$ cat src/rtl/parity_tx_sched.sv
`default_nettype none
// ============================================================================
// Module   : parity_tx_sched
// Brief    : Round-robin scheduler sharing one byte serializer / parity
//            generator among NREQ requesters, with a RUN-phase timeout and
//            a parity cross-check on completion.
// Revision : 1.0 - initial release
// ============================================================================
module parity_tx_sched #(
  parameter int NREQ    = 4,
  parameter int DW      = 8,
  parameter int TIMEOUT = 15,
  localparam int IW     = (NREQ > 1) ? $clog2(NREQ) : 1,
  localparam int TW     = $clog2(TIMEOUT + 1)
) (
  input  logic               clock,
  input  logic               reset_n,
  input  logic [NREQ-1:0]    req,
  input  logic [NREQ*DW-1:0] req_data,
  output logic [NREQ-1:0]    grant,
  output logic               busy,
  output logic               done_valid,
  output logic [IW-1:0]      done_id,
  output logic               done_parity,
  output logic               parity_err,
  output logic               timeout_err,
  output logic               ser_load,
  output logic [DW-1:0]      ser_data,
  input  logic               ser_done,
  input  logic               ser_parity
);

  localparam logic [1:0] S_IDLE   = 2'd0;
  localparam logic [1:0] S_LOAD   = 2'd1;
  localparam logic [1:0] S_RUN    = 2'd2;
  localparam logic [1:0] S_REPORT = 2'd3;

  localparam logic [TW-1:0] TCNT_MAX = TW'(TIMEOUT);
  localparam logic [IW-1:0] LAST_ID  = IW'(NREQ - 1);

  logic [1:0]    state;
  logic [1:0]    state_nxt;
  logic [IW-1:0] ptr;
  logic [IW-1:0] cur_id;
  logic [DW-1:0] cur_byte;
  logic          exp_par;
  logic          cap_par;
  logic [TW-1:0] tcnt;

  logic          pick_found;
  logic [IW-1:0] pick_id;
  logic [DW-1:0] pick_byte;
  int            idx;

  // tcnt == 0 marks the blanking cycle right after load; done is ignored there
  logic          run_blank;
  logic          run_expired;

  assign run_blank   = (tcnt == '0);
  assign run_expired = (tcnt == TCNT_MAX);

  // Round-robin pick: first asserted request at or above ptr, wrapping around
  always_comb begin
    pick_found = 1'b0;
    pick_id    = '0;
    pick_byte  = '0;
    idx        = 0;
    for (int k = 0; k < NREQ; k++) begin
      idx = int'(ptr) + k;
      if (idx >= NREQ) begin
        idx = idx - NREQ;
      end
      if (!pick_found && req[idx]) begin
        pick_found = 1'b1;
        pick_id    = IW'(idx);
        pick_byte  = req_data[idx*DW +: DW];
      end
    end
  end

  // State register
  always_ff @(posedge clock or negedge reset_n) begin
    if (!reset_n) begin
      state <= S_IDLE;
    end else begin
      state <= state_nxt;
    end
  end

  // Next-state decode; timeout takes priority over a late done
  always_comb begin
    state_nxt = S_IDLE;
    case (state)
      S_IDLE:   state_nxt = pick_found ? S_LOAD : S_IDLE;
      S_LOAD:   state_nxt = S_RUN;
      S_RUN: begin
        if (run_expired) begin
          state_nxt = S_IDLE;
        end else if (!run_blank && ser_done) begin
          state_nxt = S_REPORT;
        end else begin
          state_nxt = S_RUN;
        end
      end
      S_REPORT: state_nxt = S_IDLE;
      default:  state_nxt = S_IDLE;
    endcase
  end

  // Transaction datapath: latch the winner, advance ptr, run the timeout counter
  always_ff @(posedge clock or negedge reset_n) begin
    if (!reset_n) begin
      ptr      <= '0;
      cur_id   <= '0;
      cur_byte <= '0;
      exp_par  <= 1'b0;
      cap_par  <= 1'b0;
      tcnt     <= '0;
    end else begin
      case (state)
        S_IDLE: begin
          if (pick_found) begin
            cur_id   <= pick_id;
            cur_byte <= pick_byte;
            exp_par  <= ^pick_byte;
          end
        end
        S_LOAD: begin
          tcnt <= '0;
          ptr  <= (cur_id == LAST_ID) ? '0 : cur_id + 1'b1;
        end
        S_RUN: begin
          if (!run_expired) begin
            if (!run_blank && ser_done) begin
              cap_par <= ser_parity;
            end else begin
              tcnt <= tcnt + 1'b1;
            end
          end
        end
        default: ;
      endcase
    end
  end

  // Outputs decoded purely from registered state
  always_comb begin
    grant       = '0;
    ser_load    = 1'b0;
    busy        = (state != S_IDLE);
    done_valid  = 1'b0;
    done_id     = '0;
    done_parity = 1'b0;
    parity_err  = 1'b0;
    timeout_err = 1'b0;
    case (state)
      S_LOAD: begin
        grant[cur_id] = 1'b1;
        ser_load      = 1'b1;
      end
      S_RUN: begin
        timeout_err = run_expired;
      end
      S_REPORT: begin
        done_valid  = 1'b1;
        done_id     = cur_id;
        done_parity = cap_par;
        parity_err  = cap_par ^ exp_par;
      end
      default: ;
    endcase
  end

  assign ser_data = cur_byte;

endmodule
`default_nettype wire

$ cat config.mk
export PLATFORM = ihp-sg13g2
export DESIGN_NAME = parity_tx_sched
export DESIGN_NICKNAME = d
export VERILOG_FILES = /design/src/rtl/parity_tx_sched.sv
export SDC_FILE = /design/constraint.sdc
export NUM_CORES = 1
export LEC_CHECK = 0
export ABC_AREA = 1
export BUFFER_PORTS_ARGS = -buffer_cell sg13g2_buf_1
export CAP_MARGIN = 20
export CORE_ASPECT_RATIO = 0.75
export CORE_MARGIN = 25
export CORE_UTILIZATION = 49
export CTS_CLUSTER_DIAMETER = 60
export DETAILED_ROUTE_END_ITERATION = 8
export MAX_ROUTING_LAYER = Metal4
export PLACE_DENSITY = 0.85
export SKIP_CTS_REPAIR_TIMING = 1
export SLEW_MARGIN = 0
export SYNTH_ARGS = -nofsm -noshare
export SYNTH_HDL_FRONTEND = slang
export SYNTH_SLANG_ARGS = --single-unit
$ cat constraint.sdc
create_clock -name clock -period 1.5 [get_ports clock]
set_input_delay 0.3 -clock clock [delete_from_list [all_inputs] [get_ports clock]]
set_output_delay 0.3 -clock clock [all_outputs]
set_load 0.02 [all_outputs]
$ cat ihp-sg13g2_excerpts/config.mk
# Excerpt of ihp-sg13g2/config.mk
# The design's config.mk overrides what is set with ?=.
export DONT_USE_CELLS += \
sg13g2_lgcp_1 \
sg13g2_sighold \
sg13g2_slgcp_1 \
sg13g2_dfrbp_2
export IO_PLACER_V ?= Metal2
export IO_PLACER_H ?= Metal3
export CORE_MARGIN ?= 17.5
export PLACE_DENSITY ?= 0.65
export MIN_ROUTING_LAYER    ?= Metal2
export MAX_ROUTING_LAYER    ?= Metal5
$ cat ihp-sg13g2_excerpts/tech.lef
# Excerpt of ihp-sg13g2/lef/sg13g2_tech.lef
LAYER Metal2
  TYPE ROUTING ;
  DIRECTION VERTICAL ;
  PITCH 0.48 ;
  WIDTH 0.20 ;
END Metal2
LAYER Metal3
  TYPE ROUTING ;
  DIRECTION HORIZONTAL ;
  PITCH 0.42 ;
  WIDTH 0.20 ;
END Metal3
LAYER Metal4
  TYPE ROUTING ;
  DIRECTION VERTICAL ;
  PITCH 0.48 ;
  WIDTH 0.20 ;
END Metal4
LAYER Metal5
  TYPE ROUTING ;
  DIRECTION HORIZONTAL ;
  PITCH 0.42 ;
  WIDTH 0.20 ;
END Metal5
# Excerpt of ihp-sg13g2/lef/sg13g2_stdcell.lef
SITE CoreSite
  CLASS CORE ;
  SIZE 0.48 BY 3.78 ;
END CoreSite
$ cat ihp-sg13g2_excerpts/setRC.tcl
# Excerpt of ihp-sg13g2/setRC.tcl
# kohm/um and pF/um, for estimates until the routed wires are extracted.
set_layer_rc -layer Metal2 -resistance 2.53519E-03 -capacitance 1.69121E-04
set_layer_rc -layer Metal3 -resistance 1.54329E-03 -capacitance 1.82832E-04
set_layer_rc -layer Metal4 -resistance 6.31424E-04 -capacitance 1.66454E-04
set_layer_rc -layer Metal5 -resistance 6.84051E-04 -capacitance 8.57431E-05
set_wire_rc -signal -resistance 2.07259E-03 -capacitance 1.73072E-04
set_wire_rc -clock -resistance 2.48603E-03 -capacitance 1.44812E-04
$ cat ihp-sg13g2_excerpts/cells.lib
/* An excerpt, not the whole library; the values are those that the flow read. Cells: for some kinds
   of gate, the type with the most total area after synthesis of the first run. It also covers part
   of the worst setup path after layout of the first run. Delay tables are given for some arcs of
   that path. Other cells, attributes and tables are omitted. */
/* ihp-sg13g2/lib/sg13g2_stdcell_typ_1p20V_25C.lib */
library (sg13g2_stdcell_typ_1p20V_25C) {
  delay_model : table_lookup;
  capacitive_load_unit (1,pf);
  leakage_power_unit : "1pW";
  time_unit : "1ns";
  voltage_unit : "1V";
  input_threshold_pct_fall : 50;
  input_threshold_pct_rise : 50;
  nom_temperature : 25;
  nom_voltage : 1.2;
  output_threshold_pct_fall : 50;
  output_threshold_pct_rise : 50;
  slew_lower_threshold_pct_fall : 20;
  slew_lower_threshold_pct_rise : 20;
  slew_upper_threshold_pct_fall : 80;
  slew_upper_threshold_pct_rise : 80;
  operating_conditions (sg13g2_stdcell_typ_1p20V_25C) {
    process : 1;
    temperature : 25;
    voltage : 1.2;
  }
  lu_table_template (TIMING_DELAY_7x7ds1) {
    variable_1 : input_net_transition;
    variable_2 : total_output_net_capacitance;
  }
  cell (sg13g2_a21oi_1) {
    area : 9.072;
    cell_leakage_power : 114.477;
    pin (Y) {
      direction : "output";
      function : "!((A1*A2)+B1)";
    }
    pin (A1) {
      direction : "input";
      capacitance : 0.00301392;
      rise_capacitance : 0.00298592;
      fall_capacitance : 0.00304192;
    }
    pin (A2) {
      direction : "input";
      capacitance : 0.00304949;
      rise_capacitance : 0.00309582;
      fall_capacitance : 0.00300316;
    }
    pin (B1) {
      direction : "input";
      capacitance : 0.00287829;
      rise_capacitance : 0.0029488;
      fall_capacitance : 0.00280779;
    }
  }
  cell (sg13g2_dfrbpq_1) {
    area : 48.9888;
    cell_leakage_power : 510.516;
    pin (Q) {
      direction : "output";
      function : "IQ";
    }
    pin (CLK) {
      direction : "input";
      capacitance : 0.00276968;
      rise_capacitance : 0.00296935;
      fall_capacitance : 0.00253673;
    }
    pin (D) {
      direction : "input";
      capacitance : 0.00141962;
      rise_capacitance : 0.00140953;
      fall_capacitance : 0.00142972;
    }
    pin (RESET_B) {
      direction : "input";
      capacitance : 0.00508666;
      rise_capacitance : 0.00509659;
      fall_capacitance : 0.00507838;
    }
    ff (IQ,IQN) {
      clear : "RESET_B'";
      clocked_on : "CLK";
      next_state : "D";
    }
  }
  cell (sg13g2_inv_1) {
    area : 5.4432;
    cell_leakage_power : 63.0032;
    pin (Y) {
      direction : "output";
      function : "!(A)";
    }
    pin (A) {
      direction : "input";
      capacitance : 0.00286745;
      rise_capacitance : 0.0029192;
      fall_capacitance : 0.00281571;
    }
  }
  cell (sg13g2_inv_4) {
    area : 10.8864;
    pin (Y) {
      direction : "output";
      function : "!(A)";
      timing () {
        related_pin : "A";
        timing_sense : negative_unate;
        timing_type : combinational;
        cell_rise (TIMING_DELAY_7x7ds1) {
          index_1 ("0.0186, 0.0966, 0.174, 0.3294, 0.6408, 1.263, 2.5074");
          index_2 ("0.001, 0.0936, 0.156, 0.2592, 0.432, 0.72, 1.2");
          values ( \
            "0.01671, 0.0844096, 0.127816, 0.19952, 0.319393, 0.519524, 0.852236", \
            "0.031066, 0.126824, 0.17191, 0.243966, 0.363921, 0.563875, 0.897199", \
            "0.0379709, 0.16034, 0.210845, 0.285806, 0.406411, 0.6062, 0.939507", \
            "0.0459545, 0.212193, 0.275806, 0.363018, 0.491678, 0.694287, 1.02737", \
            "0.0547583, 0.287164, 0.373185, 0.487323, 0.642389, 0.864387, 1.20605", \
            "0.0626853, 0.384039, 0.507319, 0.662527, 0.868879, 1.14411, 1.53181", \
            "0.0663318, 0.503964, 0.678712, 0.903827, 1.19042, 1.56368, 2.05668" \
          );
        }
      }
    }
    pin (A) {
      direction : "input";
      capacitance : 0.0112211;
      rise_capacitance : 0.0114223;
      fall_capacitance : 0.0110198;
    }
  }
  cell (sg13g2_nand2_1) {
    area : 7.2576;
    cell_leakage_power : 81.2456;
    pin (Y) {
      direction : "output";
      function : "!(A*B)";
    }
    pin (A) {
      direction : "input";
      capacitance : 0.00288593;
      rise_capacitance : 0.00292764;
      fall_capacitance : 0.00284422;
    }
    pin (B) {
      direction : "input";
      capacitance : 0.00297812;
      rise_capacitance : 0.00309603;
      fall_capacitance : 0.0028602;
    }
  }
  cell (sg13g2_nand2_2) {
    area : 10.8864;
    pin (Y) {
      direction : "output";
      function : "!(A*B)";
      timing () {
        related_pin : "B";
        timing_sense : negative_unate;
        timing_type : combinational;
        cell_rise (TIMING_DELAY_7x7ds1) {
          index_1 ("0.0186, 0.0966, 0.174, 0.3294, 0.6408, 1.263, 2.5074");
          index_2 ("0.001, 0.0468, 0.078, 0.1296, 0.216, 0.36, 0.6");
          values ( \
            "0.0246127, 0.0903247, 0.133784, 0.205462, 0.325464, 0.525477, 0.858124", \
            "0.0487727, 0.133504, 0.17829, 0.250165, 0.370137, 0.570481, 0.902809", \
            "0.0611994, 0.168046, 0.21761, 0.292105, 0.412426, 0.612261, 0.945095", \
            "0.0776601, 0.22231, 0.28416, 0.370306, 0.49817, 0.700453, 1.03333", \
            "0.0970966, 0.301209, 0.384331, 0.496352, 0.649772, 0.871069, 1.21215", \
            "0.117837, 0.402762, 0.52099, 0.672913, 0.87744, 1.15228, 1.53852", \
            "0.135257, 0.528177, 0.697817, 0.918504, 1.20165, 1.57283, 2.06489" \
          );
        }
      }
    }
    pin (A) {
      direction : "input";
      capacitance : 0.00559162;
      rise_capacitance : 0.00568422;
      fall_capacitance : 0.00549903;
    }
    pin (B) {
      direction : "input";
      capacitance : 0.00571313;
      rise_capacitance : 0.00595231;
      fall_capacitance : 0.00547395;
    }
  }
  cell (sg13g2_nor2_1) {
    area : 7.2576;
    cell_leakage_power : 82.9235;
    pin (Y) {
      direction : "output";
      function : "!(A+B)";
    }
    pin (A) {
      direction : "input";
      capacitance : 0.00304068;
      rise_capacitance : 0.00301218;
      fall_capacitance : 0.00306918;
    }
    pin (B) {
      direction : "input";
      capacitance : 0.00291906;
      rise_capacitance : 0.00299277;
      fall_capacitance : 0.00284534;
    }
  }
}
== Yosys cells after proc, flatten, opt, wreduce, memory -nomap -nowiden ==
Cells that the tools add are included.

* Bits of input ports: 40
* Word-level logic and storage cells: 101
* Register bits after elaboration: 20

* $lt $le $gt $ge: 10
* Bitwise gates (word level): 2
* Mux-type cells: 45
* Add/sub/neg operators: 9
* Reductions and logical operators: 17
* Shift operators: 4
* Equality and inequality tests: 7

{| class="wikitable"
|+ Operator list
! kind !! number
|-
| $lt 32x4->1 const B || 4
|-
| $mux 32 || 4
|-
| $shiftx 32x32->8 || 4
|-
| $mux 8 || 4
|-
| $mux 1 || 20
|-
| $mux 2 || 7
|-
| $mux 4 || 3
|-
| $sub 3x3->4 const B || 3
|-
| $ge 3x3->1 const B || 3
|-
| $bmux 1 s2 || 4
|-
| $pmux 2 s4 || 1
|-
| $pmux 4 s2 || 1
|-
| $reduce_xor 8->1 || 1
|-
| $add 2x2->3 const B || 2
|-
| $eq 2x2->1 const B || 3
|-
| $reduce_and 3->1 || 2
|-
| $logic_and 1x1->1 || 5
|-
| $add 4x1->4 const B || 1
|-
| $eq 4x4->1 const B || 1
|-
| $logic_not 1->1 || 4
|-
| $logic_not 4->1 || 1
|-
| $ne 2x2->1 const B || 2
|-
| $reduce_bool 2->1 || 2
|-
| $sub 2x3->4 const B || 1
|-
| 11 further kinds || 11
|}

== Logic depth before layout (Yosys ltp) ==
Gate-level depths: netlist of the first run.

* Word-level depth: 17
* Gate-level depth with buffers: 19
* Depth with buffers taken out: 18

== Worst setup path before layout of the first run ==
Ideal clock, no wire load.

* Kind: reg2reg
* From: reg ptr[0]
* To: reg exp_par
* Cell stages (with the launch flop): 16
* Path buffers: 2
* Setup time: 0.120 ns
* Data arrival time: 1.340 ns
* Setup slack: 0.039 ns
* Cells stage by stage: dfrbpq_1 buf_16 buf_16 xnor2_1 nand2_2 nand3b_1 nand2_2 inv_2 nor2_2 nor2_1 nand3_1 xnor2_1 xor2_1 nand2_1 nand3_1 nand2_1

* Cells in the longest elaborated chain, start to end: 16

{| class="wikitable"
|+ RTL lines
! item !! RTL line !! source
|-
| start: declaration || 43 || <nowiki>logic [IW-1:0] ptr;</nowiki>
|-
| start signal: assignment || 130 || <nowiki>ptr <= (cur_id == LAST_ID) ? '0 : cur_id + 1'b1;</nowiki>
|-
| branches (longest 16 deep; another with $sub 3x3->4) || -- ||
|-
| end signal: assignment || 125 || <nowiki>exp_par <= ^pick_byte;</nowiki>
|-
| end: declaration || 46 || <nowiki>logic exp_par;</nowiki>
|}

Parallel ways; which one is timed is not known. The select of a mux whose other input is x is not followed.
A chain may end at the register's enable or synchronous reset.

== Final worst setup path of the first run ==
Ends and elaborated chain as after synthesis.

== The excerpt's cells in the synthesized netlist of the first run ==
{| class="wikitable"
|+ Cells by type
! cell type !! number !! area (µm²)
|-
| dfrbpq_1 || 20 || 979.8
|-
| nand2_1 || 81 || 587.9
|-
| a21oi_1 || 40 || 362.9
|-
| nor2_1 || 46 || 333.8
|-
| inv_1 || 37 || 201.4
|-
| nand2_2 || 8 || 87.1
|-
| other types (20) || 85 || 925.3
|-
| total || 317 || 3478.2
|}

== Slew, load and delay along the final worst setup path of the first run ==
With extracted wires. A load is pins plus wire; the timer also models wire resistance, so a delay can differ from the table's value at that load.

* Kind: reg2reg
* Launch clock arrival: 0.1826 ns

{| class="wikitable"
|+ Arcs
! cell type !! arc !! edges !! wire delay to the input (ns) !! input transition (ns) !! fanout !! output load (pF) !! cell delay (ns) !! arrival at the output (ns)
|-
| dfrbpq_1 || CLK->Q || rise->rise || 0.0000 || 0.0391 || 1 || 0.0098 || 0.1917 || 0.3744
|-
| buf_8 || A->X || rise->rise || 0.0001 || 0.0492 || 8 || 0.0618 || 0.0942 || 0.4686
|-
| nand2_1 || B->Y || rise->fall || 0.0002 || 0.0434 || 1 || 0.0062 || 0.0654 || 0.5342
|-
| nand2_2 || B->Y || fall->rise || 0.0000 || 0.0491 || 2 || 0.0148 || 0.0561 || 0.5902
|-
| buf_2 || A->X || rise->rise || 0.0002 || 0.0468 || 3 || 0.0101 || 0.0836 || 0.6741
|-
| inv_1 || A->Y || rise->fall || 0.0000 || 0.0326 || 1 || 0.0037 || 0.0302 || 0.7043
|-
| nand4_1 || B->Y || fall->rise || 0.0000 || 0.0200 || 1 || 0.0063 || 0.0468 || 0.7511
|-
| buf_2 || A->X || rise->rise || 0.0001 || 0.0497 || 5 || 0.0252 || 0.1081 || 0.8593
|-
| nand2_2 || A->Y || rise->fall || 0.0004 || 0.0615 || 1 || 0.0126 || 0.0676 || 0.9272
|-
| inv_4 || A->Y || fall->rise || 0.0001 || 0.0567 || 4 || 0.0265 || 0.0460 || 0.9734
|-
| nor2b_1 || A->Y || rise->fall || 0.0003 || 0.0394 || 1 || 0.0041 || 0.0355 || 1.0091
|-
| nor2_1 || B->Y || fall->rise || 0.0000 || 0.0273 || 2 || 0.0112 || 0.0987 || 1.1079
|-
| nand2_1 || A->Y || rise->fall || 0.0001 || 0.1083 || 1 || 0.0074 || 0.0882 || 1.1962
|-
| nor2b_1 || A->Y || fall->rise || 0.0001 || 0.0664 || 2 || 0.0098 || 0.1047 || 1.3010
|-
| nand2_1 || B->Y || rise->fall || 0.0002 || 0.1023 || 1 || 0.0062 || 0.0853 || 1.3864
|-
| nand2_2 || A->Y || fall->rise || 0.0001 || 0.0550 || 2 || 0.0106 || 0.0453 || 1.4318
|-
| nand2_1 || A->Y || rise->fall || 0.0002 || 0.0408 || 1 || 0.0048 || 0.0536 || 1.4856
|-
| nand2_1 || A->Y || fall->rise || 0.0001 || 0.0469 || 1 || 0.0049 || 0.0430 || 1.5286
|-
| nand2_1 || B->Y || rise->fall || 0.0000 || 0.0365 || 1 || 0.0045 || 0.0556 || 1.5842
|-
| nand3_1 || A->Y || fall->rise || 0.0000 || 0.0439 || 1 || 0.0036 || 0.0412 || 1.6255
|-
| nand2_1 || A->Y || rise->fall || 0.0000 || 0.0383 || 1 || 0.0022 || 0.0411 || 1.6666
|}

* Data arrival time: 1.6666 ns
* Data required time: 1.5707 ns
* Setup slack: -0.0959 ns

==> impl_metrics.tcl, run 1 <==
set metrics [dict create \
    detail_route.first_pass.iterations 4 \
    relSlewSlack_pct 89.8 \
    rr_worst_depth 20 \
    ys.flop_type "dfrbpq_1" \
    cts_made_buffers 5 \
    synth-simple-area-share_pct 39.5 \
    dp_hpwl_um 7000 \
    portBuffers 59 \
    arrival_ns 1.67 \
    htree_levels 2 \
    violations "setup timing" \
    clock-root-buffer "buf_4" \
    timing.hold.ws_ns 0.307 \
    initial_core_util_pct 53.0 \
    via_per_inst 5.37 \
    synth_top_cells_by_area "dfrbpq_1 28%, nand2_1 17%, a21oi_1 10%, nor2_1 9.6%, inv_1 5.8%" \
    critPathLaunchType "flop" \
    max_freq_mhz 627 \
    gp_congestion 0.652 \
    worst_clock_skew_ns 0.00392 \
    drive_gt1_share_pct 9.35 \
    rsz0062_at_grt "true" \
    totalWireLength_um 8360 \
    final_util_pct 66.3 \
    synth_compound_area_share_pct 17.3 \
    syn_area_um2 3480 \
    hold_depth 2 \
    drtAntennaViolNets 0 \
    cpPeakStageDelay_ns 0.19 \
    maxSlewViolCount 0 \
    synth_comb_area_leader "simple AND/OR/NAND/NOR gates" \
    path_class "flop to flop" \
    rows 18 \
    worstPathRequired_ns 1.57 \
    end_kind "flop" \
    placed_cell_area_um2 4190 \
    grt_pass1_vias 2222 \
    drv_fanout 0 \
    muxShareOfSynthArea_pct 1.04 \
    cts.sinks 20 \
    antennaDiodeCount 0 \
    setup_slack_ns -0.0959 \
    ys_warn_count 1 \
    clk_pin_slew_ns 0.04 \
    cp_max_fo 8 \
    grt_max_degree 9 \
    tightestPinTransition_ns 0.256 \
    fin_crit_ns 1.60 \
    yosysSeqAreaShare_pct 28.2 \
    antenna_found_initial 0 \
    grt_use_total_pct 8.46 \
    num-nets-final 470 \
    critPathSlowestCell "dfrbpq_1" \
    clk_latency_ns 0.18 \
    holdPathEnd "ser_data[0]" \
    fillCellCount 382 \
    r2r-end "exp_par" \
    die_area_um2 18100 \
    cp_common_cell "nand2_1" \
    status "finished, violations left" \
    nWellTaps 0 \
    fin_crit_sh_pct 106 \
    syn_inst 317 \
    maxCapViolCount 0 \
    grt-ovfl-total 0 \
    syn_area_per_cell_um2 11.0 \
    grt_pass1_wl_um 13100 \
    drc 0 \
    cts_max_path_buffers 2 \
    r2r_slack_ns -0.1 \
    hold_path.class "flop to flop" \
    die_w_um 147 \
    drt-initial-drc-count 223 \
    stdcell_area_um2 4350 \
    r2r_start "ptr[0]" \
    dp_slack_ns -0.185 \
    io_pins 60 \
    coreArea_um2 6560 \
    synth_fp_nets 357 \
    hp-start "ser_data[0]" \
    vias 2297 \
    yosysTopAreaCell "dfrbpq_1" \
    finalSetupViolations 1 \
    synth.distinct_cells 26 \
    synth_top_area_share_pct 28.2 \
    area_growth_pct 25.2 \
    cts_tree "built" \
    die_h_um 123 \
    path_cells "buf_8 > nand2_1 > nand2_2 > buf_2 > inv_1 > nand4_1 > buf_2 > nand2_2 > inv_4 > nor2b_1 > nor2_1 > nand2_1 > nor2b_1 > nand2_1 > nand2_2 > nand2_1 > nand2_1 > nand2_1 > nand3_1 > nand2_1" \
    hold_viol_final 0 \
    synth_seq_cells 20 \
    synth-xor-area-share_pct 2.92 \
    wl_per_cell_um 19.5 \
]
[placed cells by master (no fill, tap or decap), drive strengths merged]
cell type / n
a21o: 2
a21oi: 41
and2: 2
buf: 122
dfrbpq: 20
inv: 39
mux2: 2
nand2: 89
nand2b: 2
nand3: 12
nand3b: 2
nand4: 2
nor2: 49
nor2b: 8
nor3: 7
o21ai: 22
xnor2: 4
xor2: 3
[synthesized netlist by cell type, types with 3 or more instances]
cell / instances
nand3_1: 12
nor2b_1: 7
inv_1: 37
buf_1: 8
nor3_1: 7
nand2_2: 8
o21ai_1: 22
nor2_2: 3
a21oi_1: 40
xnor2_1: 4
dfrbpq_1: 20
nand2_1: 81
xor2_1: 3
nor2_1: 46
[critical path, delay by kind of cell, from the launching register on]
| kind | cells | cell delay (ns) |
|---|---|---|
| AND/OR/NAND/NOR | 15 | 0.95 |
| buffers and inverters | 5 | 0.36 |
| flip-flops | 1 | 0.19 |
[worst max-delay path by stage]
stage	start	endpoint	slack (ns)
final	ptr[0]	exp_par	-0.1
after global routing	ptr[0]	exp_par	-0.29
after detailed placement	req[1]	exp_par	-0.18
after CTS	ptr[0]	exp_par	-0.12
after floorplan	ptr[0]	exp_par	0.04
after global placement	req[2]	exp_par	-0.10
[final cells by class]
| type | count | area, um^2 | share of cell area [%] |
|---|---|---|---|
| Sequential cell | 20 | 980 | 22.5 |
| Timing Repair Buffer | 117 | 920 | 21.1 |
| Clock buffer | 5 | 72.6 | 1.67 |
| Multi-Input combinational cell | 247 | 2150 | 49.4 |
| Inverter | 39 | 230 | 5.29 |
[cell families (layout without fill, tap and decap cells)]
logic type | Yosys count | after routing
AO/OA/AOI/OAI | 65 | 65
XOR/XNOR | 7 | 7
AND/OR/NAND/NOR | 173 | 173
buffers and inverters | 50 | 161
multiplexers | 2 | 2
flip-flops | 20 | 20
[metrics by stage]
stage,TNS (ns),instances
global placement,-0.105,417
detailed placement,-0.185,417
finish,-0.0959,428
floorplan,0,317
global route,-0.348,428
CTS,-0.118,422
[layer usage]
layer	vias up	routed length, um	global-route usage [%]
Metal1	1245	-	-
Metal5	-	0	-
Metal2	998	4330	14.8
Metal3	54	3780	10.1
Metal4	0	247	0
[sequential cells by signal, summed over array words and instances, names as in the netlist]
signal    flops
cap_par       1
state         2
ptr           2
exp_par       1
cur_id        2
ser_data      8
tcnt          4
Power of run 1 is left out: the tool's default activity adds up to more than one toggle a clock period on the data nets, which glitch-free logic cannot reach.
==> run 2: changes to the inputs <==
==> constraint.sdc (replaced) <==
create_clock -name clock -period 1.3 [get_ports clock]
set_input_delay 0.26 -clock clock [delete_from_list [all_inputs] [get_ports clock]]
set_output_delay 0.26 -clock clock [all_outputs]
set_load 0.02 [all_outputs]
==> run 2 against run 1 <==
  * The flow still finishes with violations (setup timing)
  * Critical path type unchanged
  * Setup slack got worse by 0.20 ns
  * Highest routed layer unchanged
  * Global-route usage barely moved
  * Sequential share of layout area fell by 1.3 points
  * Non-clock buffer count rose by 4
  * Worst hold slack got worse by 0.053 ns
  * Count of clock-buffer cells in the layout rose by 3
  * Register-to-register slack got worse by 0.20 ns
  * Critical path depth fell by 2
  * Cell area rose by 6.3%
  * Critical endpoint unchanged
  * Routed wire length rose by 4.2%
==> impl_metrics.tcl, run 2 (synthesis gave the netlist of run 1 again) <==
set metrics [dict create \
    coreArea_um2 6560 \
    finalSetupViolations 7 \
    hold_path.class "input port to flop" \
    io_pins 60 \
    maxCapViolCount 0 \
    drc 0 \
    fin_setup_tns_ns -0.440 \
    crit_family "simple AND/OR/NAND/NOR gates" \
    vias 2346 \
    clk_latency_ns 0.18 \
    die_h_um 123 \
    cts_tree "built" \
    fin_crit_sh_pct 123 \
    cts.sinks 20 \
    grt-ovfl-total 0 \
    grt_max_degree 9 \
    path_class "flop to flop" \
    drive_gt1_share_pct 22.3 \
    fin_crit_ns 1.60 \
    gp_congestion 0.633 \
    antenna_found_initial 0 \
    antennaDiodeCount 0 \
    hold_viol_final 0 \
    cts_made_buffers 5 \
    drtAntennaViolNets 0 \
    tightestPinTransition_ns 0.195 \
    grt_pass1_vias 2298 \
    critPathBufInv 4 \
    critPathSlowestCell "dfrbpq_2" \
    largest_reg_flops 8 \
    max_freq_mhz 625 \
    rsz0062_at_grt "true" \
    cpPeakStageDelay_ns 0.21 \
    grt_pass1_wl_um 13200 \
    die_area_um2 18100 \
    maxSlewViolCount 0 \
    initial_core_util_pct 53.0 \
    worst_clock_skew_ns 0.00502 \
    critPathLaunchType "flop" \
    clk_pin_slew_ns 0.04 \
    layout_commonest_cell "buf_1" \
    cp_common_cell "nand2_2" \
    area_growth_pct 33.1 \
    rows 18 \
    wl_per_cell_um 20.0 \
    violations "setup timing" \
    arrival_ns 1.67 \
    drv_fanout 0 \
    die_w_um 147 \
    dp_hpwl_um 6820 \
    clock-root-buffer "buf_4" \
    grt_use_total_pct 8.44 \
    relSlewSlack_pct 92.2 \
    end_kind "flop" \
    htree_levels 2 \
    cts_max_path_buffers 2 \
    status "finished, violations left" \
    via_per_inst 5.39 \
    path_cells "buf_8 > inv_8 > nand2_2 > nand2_2 > nor2_2 > nand4_1 > buf_2 > buf_8 > a21oi_1 > nor2_2 > nand2_2 > nor2b_2 > nand2_2 > nand2_2 > xor2_1 > nand2_1 > nand3_1 > nand2_1" \
    portBuffers 59 \
    worstPathRequired_ns 1.37 \
    totalWireLength_um 8710 \
    detail_route.first_pass.iterations 4 \
    setup_slack_ns -0.300 \
    nWellTaps 0 \
    cp_max_fo 8 \
    num-nets-final 474 \
    layout_common_cells "106 x buf_1, 57 x nand2_1, 36 x nor2_1" \
    drt-initial-drc-count 148 \
]
-- run 2: cell count changes in the layout (fill, tap and decap cells not counted), moves of 4 or more --
cell and change:
nor2_2 +10, nor2_1 -10, a21oi_2 +14, nor2b_1 -4, nand2_2 +15, a21oi_1 -14, nor2b_2 +4, nand2_1 -15
buf_2 +8
-- run 2: per-stage QoR --
step           area, um^2  utilization (%)  cells  hold WS [ns]  worst slack (ns)
2_1_floorplan        3490                -    317         0.268            -0.146
3_3_place_gp         4160             63.3    412         0.286            -0.279
3_5_place_dp         4160             63.3    412         0.287            -0.382
4_1_cts              4250             64.8    420         0.246            -0.364
5_1_grt              4630             70.5    435         0.250            -0.451
6_report             4630             70.5    435         0.254            -0.300
-- run 2: layout make-up --
| type | instances | area [um^2] |
|---|---|---|
| timing repair buffer | 121 | 971 |
| sequential | 20 | 982 |
| fill | 347 | 1940 |
| multi-input combinational | 247 | 2350 |
| inverter | 39 | 234 |
| clock buffer | 8 | 94.3 |
-- run 2: layer usage --
layer | GRT usage [%] | up-vias | wire [um]
Metal2 | 15.5 | 1037 | 4790
Metal1 | - | 1252 | -
Metal4 | 0 | 0 | 264
Metal5 | - | - | 0
Metal3 | 9.50 | 57 | 3660
-- run 2: path summary, 6_finish.rpt --
kind                            start           to  slack, ns  depth (start not counted)
min in group asynchronous     reset_n     state[1]       0.40                          1
hold / removal             ser_parity      cap_par       0.25                          3
max in group asynchronous     reset_n  ser_data[0]       0.70                          2
setup reg to reg               ptr[0]      exp_par      -0.30                         18
setup / recovery               ptr[0]      exp_par      -0.30                         18
hold reg to reg             cur_id[0]    cur_id[0]       0.30                          2
-- run 2: worst register-to-register path, stage delays in order, from the launching register on --
cell	delay (ns)
dfrbpq_2	0.21
buf_8	0.09
inv_8	0.03
nand2_2	0.03
nand2_2	0.08
nor2_2	0.09
nand4_1	0.11
buf_2	0.12
buf_8	0.10
a21oi_1	0.09
nor2_2	0.06
nand2_2	0.04
nor2b_2	0.05
nand2_2	0.04
nand2_2	0.07
xor2_1	0.12
nand2_1	0.05
nand3_1	0.08
nand2_1	0.04
Power of run 2 is left out for the same reason.
==> run 3: changes to the inputs <==
--- a/config.mk
+++ b/config.mk
@@ -13,8 +13,9 @@
 export CORE_UTILIZATION = 49
 export CTS_CLUSTER_DIAMETER = 60
 export DETAILED_ROUTE_END_ITERATION = 8
+export GPL_ROUTABILITY_DRIVEN = 0
 export MAX_ROUTING_LAYER = Metal4
-export PLACE_DENSITY = 0.85
+export PLACE_DENSITY = 0.78
 export SKIP_CTS_REPAIR_TIMING = 1
 export SLEW_MARGIN = 0
 export SYNTH_ARGS = -nofsm -noshare
==> run 3 against run 2 <==
  * The flow still finishes with violations (setup timing)
  * Cell count shrank 0.69%
  * Global-route usage shrank 0.33 points
  * Sequential share of layout area grew 0.68 points
  * Clock skew is essentially flat
  * Worst hold slack gained 0.0025 ns
  * Die area is the same
  * Count of clock-buffer cells in the layout is the same
  * Setup slack lost 0.0073 ns
  * Critical path depth shrank 2
  * Cell area shrank 3.1%
  * Routed wire length shrank 6.5%
  * First-iteration DRC count grew 3.4%
==> impl_metrics.tcl, run 3 (synthesis gave the netlist of run 1 again) <==
set metrics [dict create \
    clock-root-buffer "buf_4" \
    drt-initial-drc-count 153 \
    die_area_um2 18100 \
    setup_slack_ns -0.307 \
    fin_crit_sh_pct 124 \
    layout_commonest_cell "buf_1" \
    dp_hpwl_um 6690 \
    num-nets-final 471 \
    rr_worst_depth 16 \
    grt_use_total_pct 8.11 \
    layout_common_cells "110 x buf_1, 68 x nand2_1, 40 x nor2_1" \
    drc 0 \
    hold_depth 3 \
    timing.hold.ws_ns 0.257 \
    vias 2263 \
    dp.cells 413 \
    antennaDiodeCount 0 \
    hold_path.class "input port to flop" \
    cpPeakStageDelay_ns 0.22 \
    hp-start "ser_parity" \
    grt_max_degree 9 \
    wl_per_cell_um 18.9 \
    detail_route.first_pass.iterations 4 \
    status "finished, violations left" \
    portBuffers 59 \
    maxCapViolCount 0 \
    nWellTaps 0 \
    holdPathEnd "cap_par" \
    grt-ovfl-total 0 \
    grt_pass1_vias 2216 \
    fillCellCount 358 \
    area_growth_pct 29.0 \
    largest_reg_flops 8 \
    grt_pass1_wl_um 12600 \
    r2r_start "ptr[0]" \
    arrival_ns 1.68 \
    fin_crit_ns 1.61 \
    coreArea_um2 6560 \
    cts_max_path_buffers 2 \
    finalSetupViolations 9 \
    maxSlewViolCount 0 \
    io_pins 60 \
    relSlewSlack_pct 92.7 \
    hold_viol_final 0 \
    finalNonFillerCells 432 \
    cts_made_buffers 5 \
    via_per_inst 5.24 \
    totalWireLength_um 8150 \
    cp_max_fo 8 \
    die_h_um 123 \
    max_freq_mhz 622 \
    cp_common_cell "nand2_2" \
    clk_pin_slew_ns 0.04 \
    initial_core_util_pct 53.0 \
    path_cells "buf_8 > inv_8 > nand2_2 > nand2_2 > inv_2 > nand2_2 > nor2b_2 > nand3_1 > nand2_2 > nand2_2 > nand3_1 > xnor2_1 > xor2_1 > nand2_1 > nand3_1 > nand2_1" \
    worstPathRequired_ns 1.37 \
    end_kind "flop" \
    cts.sinks 20 \
    antenna_found_initial 0 \
    drv_fanout 0 \
    path_class "flop to flop" \
    critPathSlowestCell "dfrbpq_2" \
    critPathLaunchType "flop" \
    drive_gt1_share_pct 14.6 \
    tightestPinTransition_ns 0.183 \
    r2r_slack_ns -0.31 \
    violations "setup timing" \
    die_w_um 147 \
    cts_tree "built" \
    worst_clock_skew_ns 0.00547 \
    clk_latency_ns 0.19 \
    r2r-end "exp_par" \
    rsz0062_at_grt "true" \
    htree_levels 2 \
    drtAntennaViolNets 0 \
    rows 18 \
]
-- run 3: through the flow --
step | cell area [um^2] | worst slack, ns | TNS (ns) | util [%]
6_report | 4490 | -0.307 | -0.639 | 68.3
5_1_grt | 4490 | -0.456 | -1.81 | 68.3
2_1_floorplan | 3490 | -0.146 | -0.146 | -
4_1_cts | 4250 | -0.307 | -0.597 | 64.8
3_5_place_dp | 4160 | -0.339 | -0.813 | 63.4
3_3_place_gp | 4160 | -0.266 | -0.558 | 63.4
-- run 3: per-layer routing --
layer	wire, um	GRT usage, %
Metal2	4460	14.4
Metal3	3540	9.54
Metal4	146	0
Metal5	0	-
-- run 3: how the worst max path moves through the flow --
| stage | start | end | slack [ns] | cells past startpoint |
|---|---|---|---|---|
| 2_1_floorplan | ptr[0] | exp_par | -0.15 | 16 |
| 4_1_cts | ptr[0] | exp_par | -0.31 | 15 |
| 6_report | ptr[0] | exp_par | -0.31 | 16 |
| 5_1_grt | ptr[0] | exp_par | -0.46 | 17 |
| 3_5_place_dp | req[1] | exp_par | -0.34 | 15 |
| 3_3_place_gp | req[1] | exp_par | -0.27 | 17 |
-- run 3: worst max-delay path, delay by kind of cell (launching register included) --
kind,cells,cell delay [ns]
xor+xnor,2,0.33
flops,1,0.22
buf+inv,3,0.18
simple gates,11,0.77
-- run 3: cell type report --
cell class / count / area (um^2) / share of cell area [%]
inverter: 39 / 232 / 5.18
multi-input combinational: 247 / 2230 / 49.6
timing repair buffer: 118 / 951 / 21.2
clock buffer: 8 / 94.3 / 2.10
sequential: 20 / 982 / 21.9
Power of run 3 is left out for the same reason.
